==> config.mk <==
export PLATFORM = ihp-sg13g2
export DESIGN_NAME = dff_pipe
export DESIGN_NICKNAME = d
export VERILOG_FILES = /design/src/rtl/dff_pipe_pkg.sv /design/src/rtl/dff_pipe_stage.sv /design/src/rtl/dff_pipe.sv
export SDC_FILE = /design/constraint.sdc
export NUM_CORES = 1
export LEC_CHECK = 0
export BUFFER_PORTS_ARGS = -buffer_cell sg13g2_buf_2
export CAP_MARGIN = 30
export CORE_AREA = 18 18 81 84
export DETAILED_ROUTE_END_ITERATION = 7
export DIE_AREA = 0 0 99 102
export PLACE_DENSITY = 0.3
export SKIP_LAST_GASP = 1
export SYNTH_ARGS = -nofsm -noshare
export SYNTH_HDL_FRONTEND = slang
export SYNTH_SLANG_ARGS = --single-unit
==> constraint.sdc <==
create_clock -name clk -period 0.8 [get_ports clk]
set_input_delay 0.08 -clock clk [delete_from_list [all_inputs] [get_ports clk]]
set_output_delay 0.08 -clock clk [all_outputs]
set_load 0.05 [all_outputs]
==> src/rtl/dff_pipe_pkg.sv <==
`default_nettype none
// ============================================================================
//  Module      : dff_pipe_pkg
//  Description : Shared types and helpers for the dff_pipe register pipeline:
//                occupancy-counter width function and per-stage control struct.
//  Revision    : 1.0  initial release
// ============================================================================
package dff_pipe_pkg;

    // Width of a counter able to hold 0..n inclusive.
    function automatic int occ_w(input int n);
        return (n < 1) ? 1 : $clog2(n + 1);
    endfunction

    // Per-stage control: stage holds a valid entry / stage may load this edge.
    typedef struct packed {
        logic vld;
        logic adv;
    } stage_ctl_t;

endpackage
`default_nettype wire

==> src/rtl/dff_pipe_stage.sv <==
`default_nettype none
// ============================================================================
//  Module      : dff_pipe_stage
//  Description : One pipeline slot: a valid bit (async-reset, sync-clear) and
//                a W-bit payload register, both updated on a shared load enable.
//  Revision    : 1.0  initial release
// ============================================================================
module dff_pipe_stage #(
    parameter int W = 1
) (
    input  logic         clk,
    input  logic         arst_n,
    input  logic         i_clr,
    input  logic         i_ld,
    input  logic         i_vld,
    input  logic [W-1:0] i_d,
    output logic         o_vld,
    output logic [W-1:0] o_q
);

    logic         r_vld;
    logic [W-1:0] r_dat;

    // Valid bit: cleared by reset or flush, otherwise follows the source on load.
    always_ff @(posedge clk or negedge arst_n) begin
        if (!arst_n) begin
            r_vld <= 1'b0;
        end else if (i_clr) begin
            r_vld <= 1'b0;
        end else if (i_ld) begin
            r_vld <= i_vld;
        end
    end

    // Payload carries no reset; its value is only meaningful while r_vld is set.
    always_ff @(posedge clk) begin
        if (i_ld) begin
            r_dat <= i_d;
        end
    end

    assign o_vld = r_vld;
    assign o_q   = r_dat;

endmodule
`default_nettype wire

==> src/rtl/dff_pipe.sv <==
`default_nettype none
// ============================================================================
//  Module      : dff_pipe
//  Description : N-stage, W-bit register pipeline with per-stage valid bits,
//                valid/ready flow control, bubble collapsing and sync flush.
//                Optional feature macro: DFF_PIPE_OCC_EN adds the registered
//                occupancy output occ and its consistency check.
//  Revision    : 1.0  initial release
// ============================================================================
module dff_pipe
    import dff_pipe_pkg::*;
#(
    parameter int W = 1,
    parameter int N = 2
) (
    input  logic                  clk,
    input  logic                  arst_n,
    input  logic                  flush,
    input  logic                  in_vld,
    input  logic [W-1:0]          in_d,
    output logic                  in_rdy,
    output logic                  out_vld,
    output logic [W-1:0]          out_q,
`ifdef DFF_PIPE_OCC_EN
    output logic [occ_w(N)-1:0]   occ,
`endif
    input  logic                  out_rdy
);

    stage_ctl_t   w_ctl [N];
    logic [N-1:0] w_vld;
    logic [W-1:0] w_q   [N];

    // Advance chain: a stage may load when the stage after it moves or when it
    // is empty, so bubbles are filled even while the output is stalled.
    always_comb begin
        for (int i = 0; i < N; i++) begin
            w_ctl[i].vld = w_vld[i];
            w_ctl[i].adv = 1'b0;
        end
        w_ctl[N-1].adv = out_rdy | ~w_ctl[N-1].vld;
        for (int i = N - 2; i >= 0; i--) begin
            w_ctl[i].adv = w_ctl[i+1].adv | ~w_ctl[i].vld;
        end
    end

    for (genvar g = 0; g < N; g++) begin : g_stage
        logic         w_src_vld;
        logic [W-1:0] w_src_d;

        if (g == 0) begin : g_head
            assign w_src_vld = in_vld;
            assign w_src_d   = in_d;
        end else begin : g_body
            assign w_src_vld = w_vld[g-1];
            assign w_src_d   = w_q[g-1];
        end

        dff_pipe_stage #(
            .W (W)
        ) u_stage (
            .clk    (clk),
            .arst_n (arst_n),
            .i_clr  (flush),
            .i_ld   (w_ctl[g].adv),
            .i_vld  (w_src_vld),
            .i_d    (w_src_d),
            .o_vld  (w_vld[g]),
            .o_q    (w_q[g])
        );
    end

    assign in_rdy  = w_ctl[0].adv & ~flush;
    assign out_vld = w_vld[N-1];
    assign out_q   = w_q[N-1];

`ifdef DFF_PIPE_OCC_EN
    localparam int c_OCC_W = occ_w(N);

    logic               w_in_xfer;
    logic               w_out_xfer;
    logic [c_OCC_W-1:0] r_occ;

    assign w_in_xfer  = in_vld & in_rdy;
    assign w_out_xfer = out_vld & out_rdy;

    // Occupancy: +1 per accepted entry, -1 per delivered entry, flush empties.
    always_ff @(posedge clk or negedge arst_n) begin
        if (!arst_n) begin
            r_occ <= '0;
        end else if (flush) begin
            r_occ <= '0;
        end else if (w_in_xfer && !w_out_xfer) begin
            r_occ <= r_occ + 1'b1;
        end else if (!w_in_xfer && w_out_xfer) begin
            r_occ <= r_occ - 1'b1;
        end
    end

    assign occ = r_occ;

    // The counter must always agree with the number of valid stages.
    a_occ_matches_vld: assert property (@(posedge clk) disable iff (!arst_n)
        r_occ == c_OCC_W'($countones(w_vld)));
`endif

endmodule
`default_nettype wire

# After elaboration in Yosys (flattened, before gate mapping)
# Index checks and enable logic that the tools add are counted.
word_totals:
  latch_bits: 0
  ram_bits: 0
  memories: 0
  word_cells: 16
  mem_bits_ro: 0
  register_bits: 4
op_classes:
  add_sub_neg: 0
  multipliers: 0
  n_mux: 4
  eq_ne: 0
  n_shift: 0
  n_bitwise: 6
  div: 0
  order_cmp: 0
  reduce_logical: 2
ops:
  columns: ["op", "count"]
  rows:
  - ["2-to-1 mux 1 bit", 4]
  - ["nonzero test 2 bit", 2]
  - ["NOT 1 bit", 3]
  - ["bitwise OR 1 bit", 2]
  - ["AND 1 bit", 1]

# Depth between registers and ports, before layout
# Gate-level depths: netlist (run 1).
depth:
  word_depth: 5
  ltp_mapped: 2
  mapped_depth_nobuf: 2

# Hierarchy
# From an unflattened synthesis (run 1), not the netlist that was laid out.
hier_totals:
  cells_unflattened: 18
  hier_area_um2: 342.9
by_module_without_submodules:
  columns: ["module", "n_inst", "seq_area_each_um2", "area_each_um2", "cells_per_inst"]
  rows:
  - ["dff_pipe_stage", 2, 98.0, 154.2, 7]
  - ["dff_pipe", 1, 0.0, 34.5, 4]

# Worst setup path after synthesis (run 1)
# OpenSTA, ideal clock, no wires.
synth_timing:
  kind: "register -> output"
  startpoint: "reg g_stage[1].u_stage.r_vld"
  endpoint: "out in_rdy"
  n_path_buf: 0
  path_slack_ns: -0.053
  stages_incl_launch_ff: 3
  t_arrival_ns: 0.773
  path_cell_list: "dfrbpq_1 -> nand3b_1 -> nor2b_1"
synth_via:
  elab_chain_cells: 4
synth_rtl:
  columns: ["element", "line_no", "text"]
  rows:
  - ["from (decl)", "dff_pipe_stage.sv:21", "logic r_vld;"]
  - ["from (signal assigned)", "dff_pipe_stage.sv:31", "r_vld <= i_vld;"]
  - ["NOT 1 bit", "dff_pipe.sv:41", "w_ctl[N-1].adv = out_rdy | ~w_ctl[N-1].vld;"]
  - ["bitwise OR 1 bit", "dff_pipe.sv:41", null]
  - ["bitwise OR 1 bit", "dff_pipe.sv:43", "w_ctl[i].adv = w_ctl[i+1].adv | ~w_ctl[i].vld;"]
  - ["AND 1 bit", "dff_pipe.sv:73", "assign in_rdy = w_ctl[0].adv & ~flush;"]
  - ["to (decl)", "dff_pipe.sv:21", "output logic in_rdy,"]
# Every way passes these cells.

# Worst setup path in the final report (run 1)
# Ends and elaborated chain as after synthesis.

==> metrics, run 1 <==
hold buffers post-CTS=0; warning count from the yosys run=1; buffer cell driving the clock tree root=sg13g2_buf_2; maximum frequency from static timing analysis=1370 MHz; height of the chip=102 µm; area of the die=10100 µm²; part of the power in the clock network=27.5%; static leakage power=224 nW; final slew viol count=0; Worst IR Drop VDD=0.00288 V; share of cells above drive strength 1=46.4%; GRT Total Usage=1.12%; Total Power Consumption=0.458 mW; switching share of power=18.1%; unrepaired setup endpoints after global routing=false; starting utilization of the core area=7.47%; number of placed cells counting well taps=23; worst slew pin tran=0.118 ns; slew margin rel.=95.3%; maximum cell stage delay along the critical path=0.19 ns; number of flip-flops and latches in the synthesized netlist=4; number of routed nets with antenna violations=0; post-route setup slack=0.0676 ns; number of CTS-inserted buffers=3; setup TNS=0 ns; critical path startpoint category=flip-flop; Pre-antenna DRT Iters=2; antenna cells=0; fraction of power consumed by combinational cells=10.1%; Internal Pwr Total=0.375 mW; number of instances in the synthesized netlist=14; antenna violations before repair=0; most common cell after layout, fill and taps aside=sg13g2_buf_2; number of top-level pins=9; overall via count from detail_route=129; critical path required time=0.72 ns; final setup violation count=0; final std cells w/o fill=28; per-instance average area after synthesis=21.4 µm²; weighted congestion reported at the end of routability-driven placement=0.500; initial detailed-routing violation count=10; largest clock skew in the final design=0.000795 ns; Hold WC Path Type=in -> reg; sequence of cells on the critical path=nand3b_1, nor2b_2, buf_4; net switching component of the power=0.0827 mW; pins over their fanout limit=0; Arr. time, crit path=0.65 ns; distinct cell type count after synthesis=8; clock tree from TritonCTS=built; cell taking the most area after synthesis=sg13g2_dfrbpq_1; share of the clock period used by the worst path after layout=91.6%; n_taps=0; clock transition at the registers of the reported paths=0.03 ns; synthesized cell area=299 µm²; Clk Latency, worst-skew pair=0.14 ns; Min Clock Period, post-route=0.732 ns; ratio of total power to cell area=1060 nW/µm²; final hold violation count=0; Setup WS pre-CTS=0.122 ns; Crit Path Category=reg -> out; wire length of the first global-routing pass=979 µm; NumNets Final=36; number of H-tree levels=1; area share of the leading cell type in the synthesized netlist=65.5%; grt ovf=0; most area-consuming cells after synthesis=sg13g2_dfrbpq_1 (65%), sg13g2_mux2_1 (12%), sg13g2_a21oi_1 (6.1%); Avg Vias per Cell=4.61; Avg WL per Cell=23.4 µm; Flop pwr share=62.3%; I/O Buffers=8; type of destination of the critical path=output port; smallest hold slack=0.0746 ns; sequential cell area fraction in the yosys report=65.5%; core region area=4010 µm²; die width=99 µm; via count of the first global-routing pass=149; cell with the biggest individual delay on the critical path=sg13g2_dfrbpq_2; most frequent cells in the layout=sg13g2_buf_2 (10), sg13g2_dfrbpq_1 (3); clock tree sinks=4; Rows=17; wire length after detailed routing=656 µm; outcome=finished clean; Crit Path Max Fanout=3; total of fill cells in the finished design=309; max-cap check violation count=0; Max Buffers Root-to-Sink=2; remaining design rule violation count=0; Layout Area Growth over Synthesis=44.2%; maximum number of pins on one net before global-route repair=4
## layout make-up
cell class | instances | area [µm²] | area share (%)
flip-flops and latches | 4 | 198 | 45.8
repair buffers | 10 | 92.5 | 21.4
multi-input cells | 7 | 88.9 | 20.6
clock buffers | 3 | 27.2 | 6.30
tie cells | 2 | 14.5 | 3.36
inverters | 2 | 10.9 | 2.52
## registers in the layout, summed over array words and instances, names as in the netlist
register / flops
g_stage.u_stage.o_q: 2
g_stage.u_stage.o_vld: 2
## layer usage
metal   vias to the layer above  wire length, µm  global-route usage, %  part of all wire, %
Metal5                        -                0                      0                    0
Metal4                        0                0                      0                    0
Metal3                        0              495                   3.27                   75
Metal2                       55              160                  0.893                   24
Metal1                       74                -                      -                    -
## logic make-up after synthesis
| group | share of synthesized area (%) |
|---|---|
| muxes | 12.1 |
| buffers and inverters | 3.64 |
| DFF | 65.5 |
| other | 2.42 |
| AOI/OAI and AO/OA | 6.06 |
| and+or+nand+nor | 10.3 |
## per-stage QoR
| step | instance area [µm²] | utilization, % |
|---|---|---|
| CTS | 417 | 10.4 |
| detailed placement | 383 | 9.55 |
| finish | 432 | 10.8 |
| global route | 432 | 10.8 |
| floorplan | 310 | - |
| global placement | 383 | 9.55 |
## power groups by stage
stage	sequential (mW)	combinational (mW)	clock (mW)
6_report	0.285	0.0464	0.126
5_1_grt	0.286	0.0502	0.147
4_1_cts	0.285	0.0455	0.129
3_5_place_dp	0.287	0.0451	0
3_3_place_gp	0.287	0.0453	0
2_1_floorplan	0.297	0.0156	0
## synth_stat cells, drive strengths merged
cell type and n:
dfrbpq 4, a21oi 2, inv 2, mux2 2, nand2b 1, nand3b 1
nor2b 1, tiehi 1
## path summary, 6_finish.rpt
path,start,endpoint,slack (ns),cells after the start
min in group asynchronous,arst_n,g_stage[0].u_stage.o_vld,0.11,1
min,flush,g_stage[0].u_stage.o_vld,0.07,2
max reg2reg,g_stage[1].u_stage.o_vld,g_stage[0].u_stage.o_q,0.09,4
max,g_stage[1].u_stage.o_vld,in_rdy,0.07,3
max in group asynchronous,arst_n,g_stage[1].u_stage.o_vld,0.67,1
min reg2reg,g_stage[0].u_stage.o_vld,g_stage[1].u_stage.o_vld,0.29,2
## critical path, delay by kind of cell, from the launching register on
kind / cells / cell delay (ns)
buf+inv: 1 / 0.10
flops: 1 / 0.19
simple gates: 2 / 0.22
## what timing repair did
| item | CTS | global route |
|---|---|---|
| cloned | 0 | 0 |
| endpoints found under the setup margin | 1 | 1 |
| setup buffers | 1 | 1 |
| pin swaps | 1 | 1 |
| gates resized for setup | 0 | 2 |
(Power assumes the default switching activity.)
==> run 2: changes to the inputs <==
--- a/config.mk
+++ b/config.mk
@@ -5,8 +5,9 @@
 export SDC_FILE = /design/constraint.sdc
 export NUM_CORES = 1
 export LEC_CHECK = 0
+export ABC_AREA = 1
 export BUFFER_PORTS_ARGS = -buffer_cell sg13g2_buf_2
-export CAP_MARGIN = 30
+export CAP_MARGIN = 10
 export CORE_AREA = 18 18 81 84
 export DETAILED_ROUTE_END_ITERATION = 7
 export DIE_AREA = 0 0 99 102
==> run 2 against run 1 <==
Hold slack worse by 0.0022 ns. Clock-buffer cell count did not move. Worst setup slack gained 0.00064 ns. Sequential share of layout area is 1.5 points lower. Area after synthesis grew 10%. Critical path depth grew 1. Largest power group unchanged. Total power up 0.62%. First-iteration DRC count is 70% lower. Sequential power barely moved.
==> metrics, run 2 <==
most frequent cells in the layout=sg13g2_buf_2 (11), sg13g2_inv_1 (4), sg13g2_nand2_1 (4), sg13g2_dfrbpq_1 (4); number of instances in the synthesized netlist=21; wire length after detailed routing=694 µm; share of the core filled with cells=11.0%; Layout Area Growth over Synthesis=34.1%; worst path bufs/invs=2; Min Clock Period, post-route=0.732 ns; total of fill cells in the finished design=311; unrepaired setup endpoints after global routing=false; most instantiated flip-flop cell in the synthesis netlist=sg13g2_dfrbpq_1; Avg WL per Cell=21.0 µm; pins over their fanout limit=0; starting utilization of the core area=8.24%; buffer count from post-CTS setup fixing=0; share of the clock period used by the worst path after layout=91.5%; antenna violations before repair=0; share of cells above drive strength 1=42.4%; via count of the first global-routing pass=153; distinct cell type count after synthesis=9; grt ovf=0; antenna cells=0; number of top-level pins=9; Pre-antenna DRT Iters=3; wire length of the first global-routing pass=964 µm; clock transition at the registers of the reported paths=0.03 ns; slew margin rel.=95.4%; final hold violation count=0; buffer cell driving the clock tree root=sg13g2_buf_2; Avg Vias per Cell=4.79; type of destination of the critical path=output port; Crit Path Max Fanout=4; sum of Metal3 wire segment lengths after detailed routing=402 µm; clock tree sinks=4; per-instance average area after synthesis=15.7 µm²; area share of the leading cell type in the synthesized netlist=59.3%; core region area=4010 µm²; Arr. time, crit path=0.65 ns; most common library cells after synthesis=sg13g2_dfrbpq_1 (4), sg13g2_inv_1 (4), sg13g2_nand2_1 (4), sg13g2_a21oi_1 (3), sg13g2_nand3_1 (2); weighted congestion reported at the end of routability-driven placement=0.500; critical path required time=0.72 ns; overall via count from detail_route=158; hold buffers post-CTS=0; remaining design rule violation count=0; synthesized cell area=330 µm²; max-cap check violation count=0; detailed-placement wirelength estimate=575 µm; cell taking the most area after synthesis=sg13g2_dfrbpq_1; area of the die=10100 µm²; GRT Total Usage=1.17%; height of the chip=102 µm; clock tree from TritonCTS=built; worst slew pin tran=0.117 ns; Worst IR Drop VDD=0.00384 V; maximum number of pins on one net before global-route repair=5; Crit Path Category=reg -> out; most common cell after layout, fill and taps aside=sg13g2_buf_2; cell with the biggest individual delay on the critical path=sg13g2_dfrbpq_1; PostCTS Resize Cnt=0; die width=99 µm; routed length on Metal2=282 µm; ratio of total power to cell area=1040 nW/µm²; n_taps=0; critical path startpoint category=flip-flop; Hold WC Path Type=in -> reg; warning count from the yosys run=1; Max Buffers Root-to-Sink=2; sequential cell area fraction in the yosys report=59.3%; number of routed nets with antenna violations=0; largest clock skew in the final design=0.00230 ns; number of flip-flops and latches in the synthesized netlist=4; maximum cell stage delay along the critical path=0.20 ns; final setup violation count=0; final slew viol count=0; most area-consuming cells after synthesis=sg13g2_dfrbpq_1 (59%), sg13g2_nand2_1 (8.8%), sg13g2_a21oi_1 (8.2%); sequence of cells on the critical path=inv_1, nor2_2, a21oi_2, buf_2; kind of cell adding the most delay to the critical path=flip-flops; static leakage power=222 nW; Metal4 wire length=10 µm; top layer used by detailed routing=Metal4; outcome=finished clean; setup TNS=0 ns; maximum frequency from static timing analysis=1370 MHz; NumNets Final=41; number of CTS-inserted buffers=3; I/O Buffers=8; Rows=17; initial detailed-routing violation count=3; Clk Latency, worst-skew pair=0.14 ns; number of H-tree levels=1
-- run 2: cell count changes in the layout (fill, tap and decap cells not counted), sizes merged --
cell / delta
nor2: +1
mux2: -2
a21oi: +1
nand2b: -1
nor2b: -1
nand3b: -1
nand2: +4
nand3: +2
inv: +3
o21ai: +1
buf: -2
-- run 2: report_power, final --
group / total [mW] / switching [mW] / internal (mW)
sequential: 0.286 / 0.00512 / 0.281
combinational: 0.0477 / 0.0311 / 0.0167
clock: 0.126 / 0.0529 / 0.0731
-- run 2: kinds of logic (layout without fill, tap and decap cells) --
kind of cell	after synthesis	count (layout)	synth area share [%]
DFF	4	4	59.3
AOI/OAI and AO/OA	4	4	11.0
and+or+nand+nor	7	7	17.6
other	1	2	2.20
buffers and inverters	5	16	9.89
-- run 2: cell type report --
| class | instances | area, µm² | share of cell area (%) |
|---|---|---|---|
| Clock buffer | 3 | 27.2 | 6.15 |
| Inverter | 5 | 32.7 | 7.38 |
| Multi-Input combinational cell | 11 | 99.8 | 22.5 |
| Sequential cell | 4 | 196 | 44.3 |
| Tie cell | 2 | 14.5 | 3.28 |
| Timing Repair Buffer | 8 | 72.6 | 16.4 |
-- run 2: path summary, 6_finish.rpt --
kind / start / to / slack (ns) / cells after the start
worst min register to register: g_stage[0].u_stage.o_q / g_stage[1].u_stage.o_q / 0.29 / 2
worst min-delay path: flush / g_stage[0].u_stage.o_vld / 0.07 / 2
min in group asynchronous: arst_n / g_stage[0].u_stage.o_vld / 0.12 / 1
max in group asynchronous: arst_n / g_stage[1].u_stage.o_vld / 0.66 / 1
worst max-delay path: g_stage[1].u_stage.o_vld / in_rdy / 0.07 / 4
worst max register to register: g_stage[0].u_stage.o_vld / g_stage[0].u_stage.o_q / 0.25 / 3
-- run 2: metal layers --
| metal | global-route usage (%) | vias up |
|---|---|---|
| Metal4 | 0 | 0 |
| Metal2 | 2.82 | 66 |
| Metal1 | - | 90 |
| Metal3 | 1.93 | 2 |
| Metal5 | 0 | - |
-- run 2: through the flow --
step,hold WS [ns],std cells,area [µm²],total power [mW],worst slack (ns)
after detailed placement,0.217,30,415,0.337,0.215
final,0.0724,33,443,0.460,0.0682
after floorplan,0.133,22,343,0.316,0.0972
after global placement,0.224,30,415,0.338,0.214
after global routing,0.0664,33,443,0.480,0.00799
after CTS,0.0706,33,443,0.467,0.0577
==> run 3: changes to the inputs <==
==> constraint.sdc (replaced) <==
create_clock -name clk -period 0.9 [get_ports clk]
set_input_delay 0.09 -clock clk [delete_from_list [all_inputs] [get_ports clk]]
set_output_delay 0.09 -clock clk [all_outputs]
set_load 0.05 [all_outputs]
==> run 3 against run 2 <==
Worst setup slack better by 0.090 ns. First-iteration DRC count rose to 3.7 times the previous value. Sequential share of layout area up 0.55 points.
==> metrics, run 3 (synthesized netlist as in run 2, its figures left out) <==
part of the power in the clock network=26.8%; core region area=4010 µm²; timing startpoint of the critical path=g_stage[1].u_stage.o_vld; antenna violations before repair=0; max-cap check violation count=0; Avg WL per Cell=21.1 µm; PostCTS Resize Cnt=0; I/O Buffers=8; register cell area after layout=196 µm²; smallest hold slack=0.0822 ns; Total Power Consumption=0.404 mW; outcome=finished clean; register-to-register setup slack=0.36 ns; Rows=17; Arr. time, crit path=0.65 ns; final std cells w/o fill=33; grt ovf=0; setup TNS=0 ns; Max Buffers Root-to-Sink=2; clock transition at the registers of the reported paths=0.03 ns; n_taps=0; Pre-antenna DRT Iters=3; buffer count from post-CTS setup fixing=0; Worst IR Drop VDD=0.00220 V; unrepaired setup endpoints after global routing=false; die width=99 µm; most frequent cells in the layout=sg13g2_buf_2 (11), sg13g2_inv_1 (4), sg13g2_nand2_1 (4), sg13g2_dfrbpq_1 (4), sg13g2_a21oi_1 (3); Internal Pwr Total=0.330 mW; slew margin rel.=95.4%; ratio of total power to cell area=925 nW/µm²; largest clock skew in the final design=0.00229 ns; Crit Path Max Fanout=4; Hold Path Depth=2; Min Clock Period, post-route=0.741 ns; post-route setup slack=0.159 ns; remaining design rule violation count=0; Worst R2R End=g_stage[0].u_stage.o_q; critical path required time=0.81 ns; number of top-level pins=9; most common cell after layout, fill and taps aside=sg13g2_buf_2; routed length on Metal2=323 µm; Layout Area Growth over Synthesis=32.4%; destination of the worst hold path=g_stage[0].u_stage.o_vld; area used by multi-input combinational logic=94.3 µm²; Metal4 wire length=8 µm; starting utilization of the core area=8.24%; FF-to-FF Start=g_stage[0].u_stage.o_vld; clock tree sinks=4; wire length of the first global-routing pass=1010 µm; pins over their fanout limit=0; final setup violation count=0; via count of the first global-routing pass=157; Clk Latency, worst-skew pair=0.14 ns; weighted congestion reported at the end of routability-driven placement=0.483; area of the die=10100 µm²; Flop pwr share=62.9%; sum of Metal3 wire segment lengths after detailed routing=364 µm; switching share of power=18.5%; critical path startpoint category=flip-flop; number of routed nets with antenna violations=0; Setup WS pre-CTS=0.293 ns; post-route cell area=437 µm²; GRT Total Usage=1.14%; static leakage power=221 nW; type of destination of the critical path=output port; share of the clock period used by the worst path after layout=82.4%; clock tree from TritonCTS=built; total of fill cells in the finished design=315; wire length after detailed routing=696 µm; Placed Instance Area=410 µm²; number of H-tree levels=1; net switching component of the power=0.0747 mW; buffer cell driving the clock tree root=sg13g2_buf_2; height of the chip=102 µm; number of CTS-inserted buffers=3; source of the worst hold timing path=flush; share of the core filled with cells=10.9%; final slew viol count=0; share of cells above drive strength 1=39.4%; maximum frequency from static timing analysis=1350 MHz; hold buffers post-CTS=0; initial detailed-routing violation count=11; maximum number of pins on one net before global-route repair=5; Avg Vias per Cell=4.48; worst reg-to-reg path cell count=3; number of placed cells counting well taps=30; overall via count from detail_route=148; Crit Path Category=reg -> out; Hold WC Path Type=in -> reg; fraction of power consumed by combinational cells=10.3%; final hold violation count=0; worst slew pin tran=0.117 ns; antenna cells=0; NumNets Final=41
[run 3: worst max-delay path, stage by stage, from the launching register on]
cell             delay [ns]
sg13g2_dfrbpq_1        0.20
sg13g2_inv_1           0.05
sg13g2_nor2_2          0.06
sg13g2_a21oi_1         0.07
sg13g2_buf_2           0.14
[run 3: worst max path at each step]
| stage | endpoint | slack [ns] | depth (start not counted) |
|---|---|---|---|
| 6_report | in_rdy | 0.16 | 4 |
| 5_1_grt | in_rdy | 0.1 | 4 |
| 4_1_cts | in_rdy | 0.14 | 4 |
| 3_5_place_dp | in_rdy | 0.29 | 4 |
| 3_3_place_gp | in_rdy | 0.28 | 4 |
| 2_1_floorplan | in_rdy | 0.08 | 3 |
[run 3: power groups by stage]
stage | Sequential [mW] | Combinational [mW] | Clock [mW]
final | 0.254 | 0.0417 | 0.109
after detailed placement | 0.256 | 0.0429 | 0
after CTS | 0.254 | 0.0430 | 0.114
after global routing | 0.255 | 0.0458 | 0.120
after floorplan | 0.266 | 0.0142 | 0
after global placement | 0.256 | 0.0432 | 0
[run 3: final cells by class]
| type | instances | share of cell area (%) |
|---|---|---|
| flip-flops and latches | 4 | 44.8 |
| inverters | 5 | 7.47 |
| repair buffers | 8 | 16.6 |
| multi-input cells | 11 | 21.6 |
| tie cells | 2 | 3.32 |
| clock buffers | 3 | 6.22 |
[run 3: routing by layer]
layer	GRT usage [%]	vias to the layer above	share of wire, %
Metal5	0	-	0
Metal4	0	0	1.1
Metal3	1.71	2	52
Metal2	2.96	57	46
Metal1	-	89	-
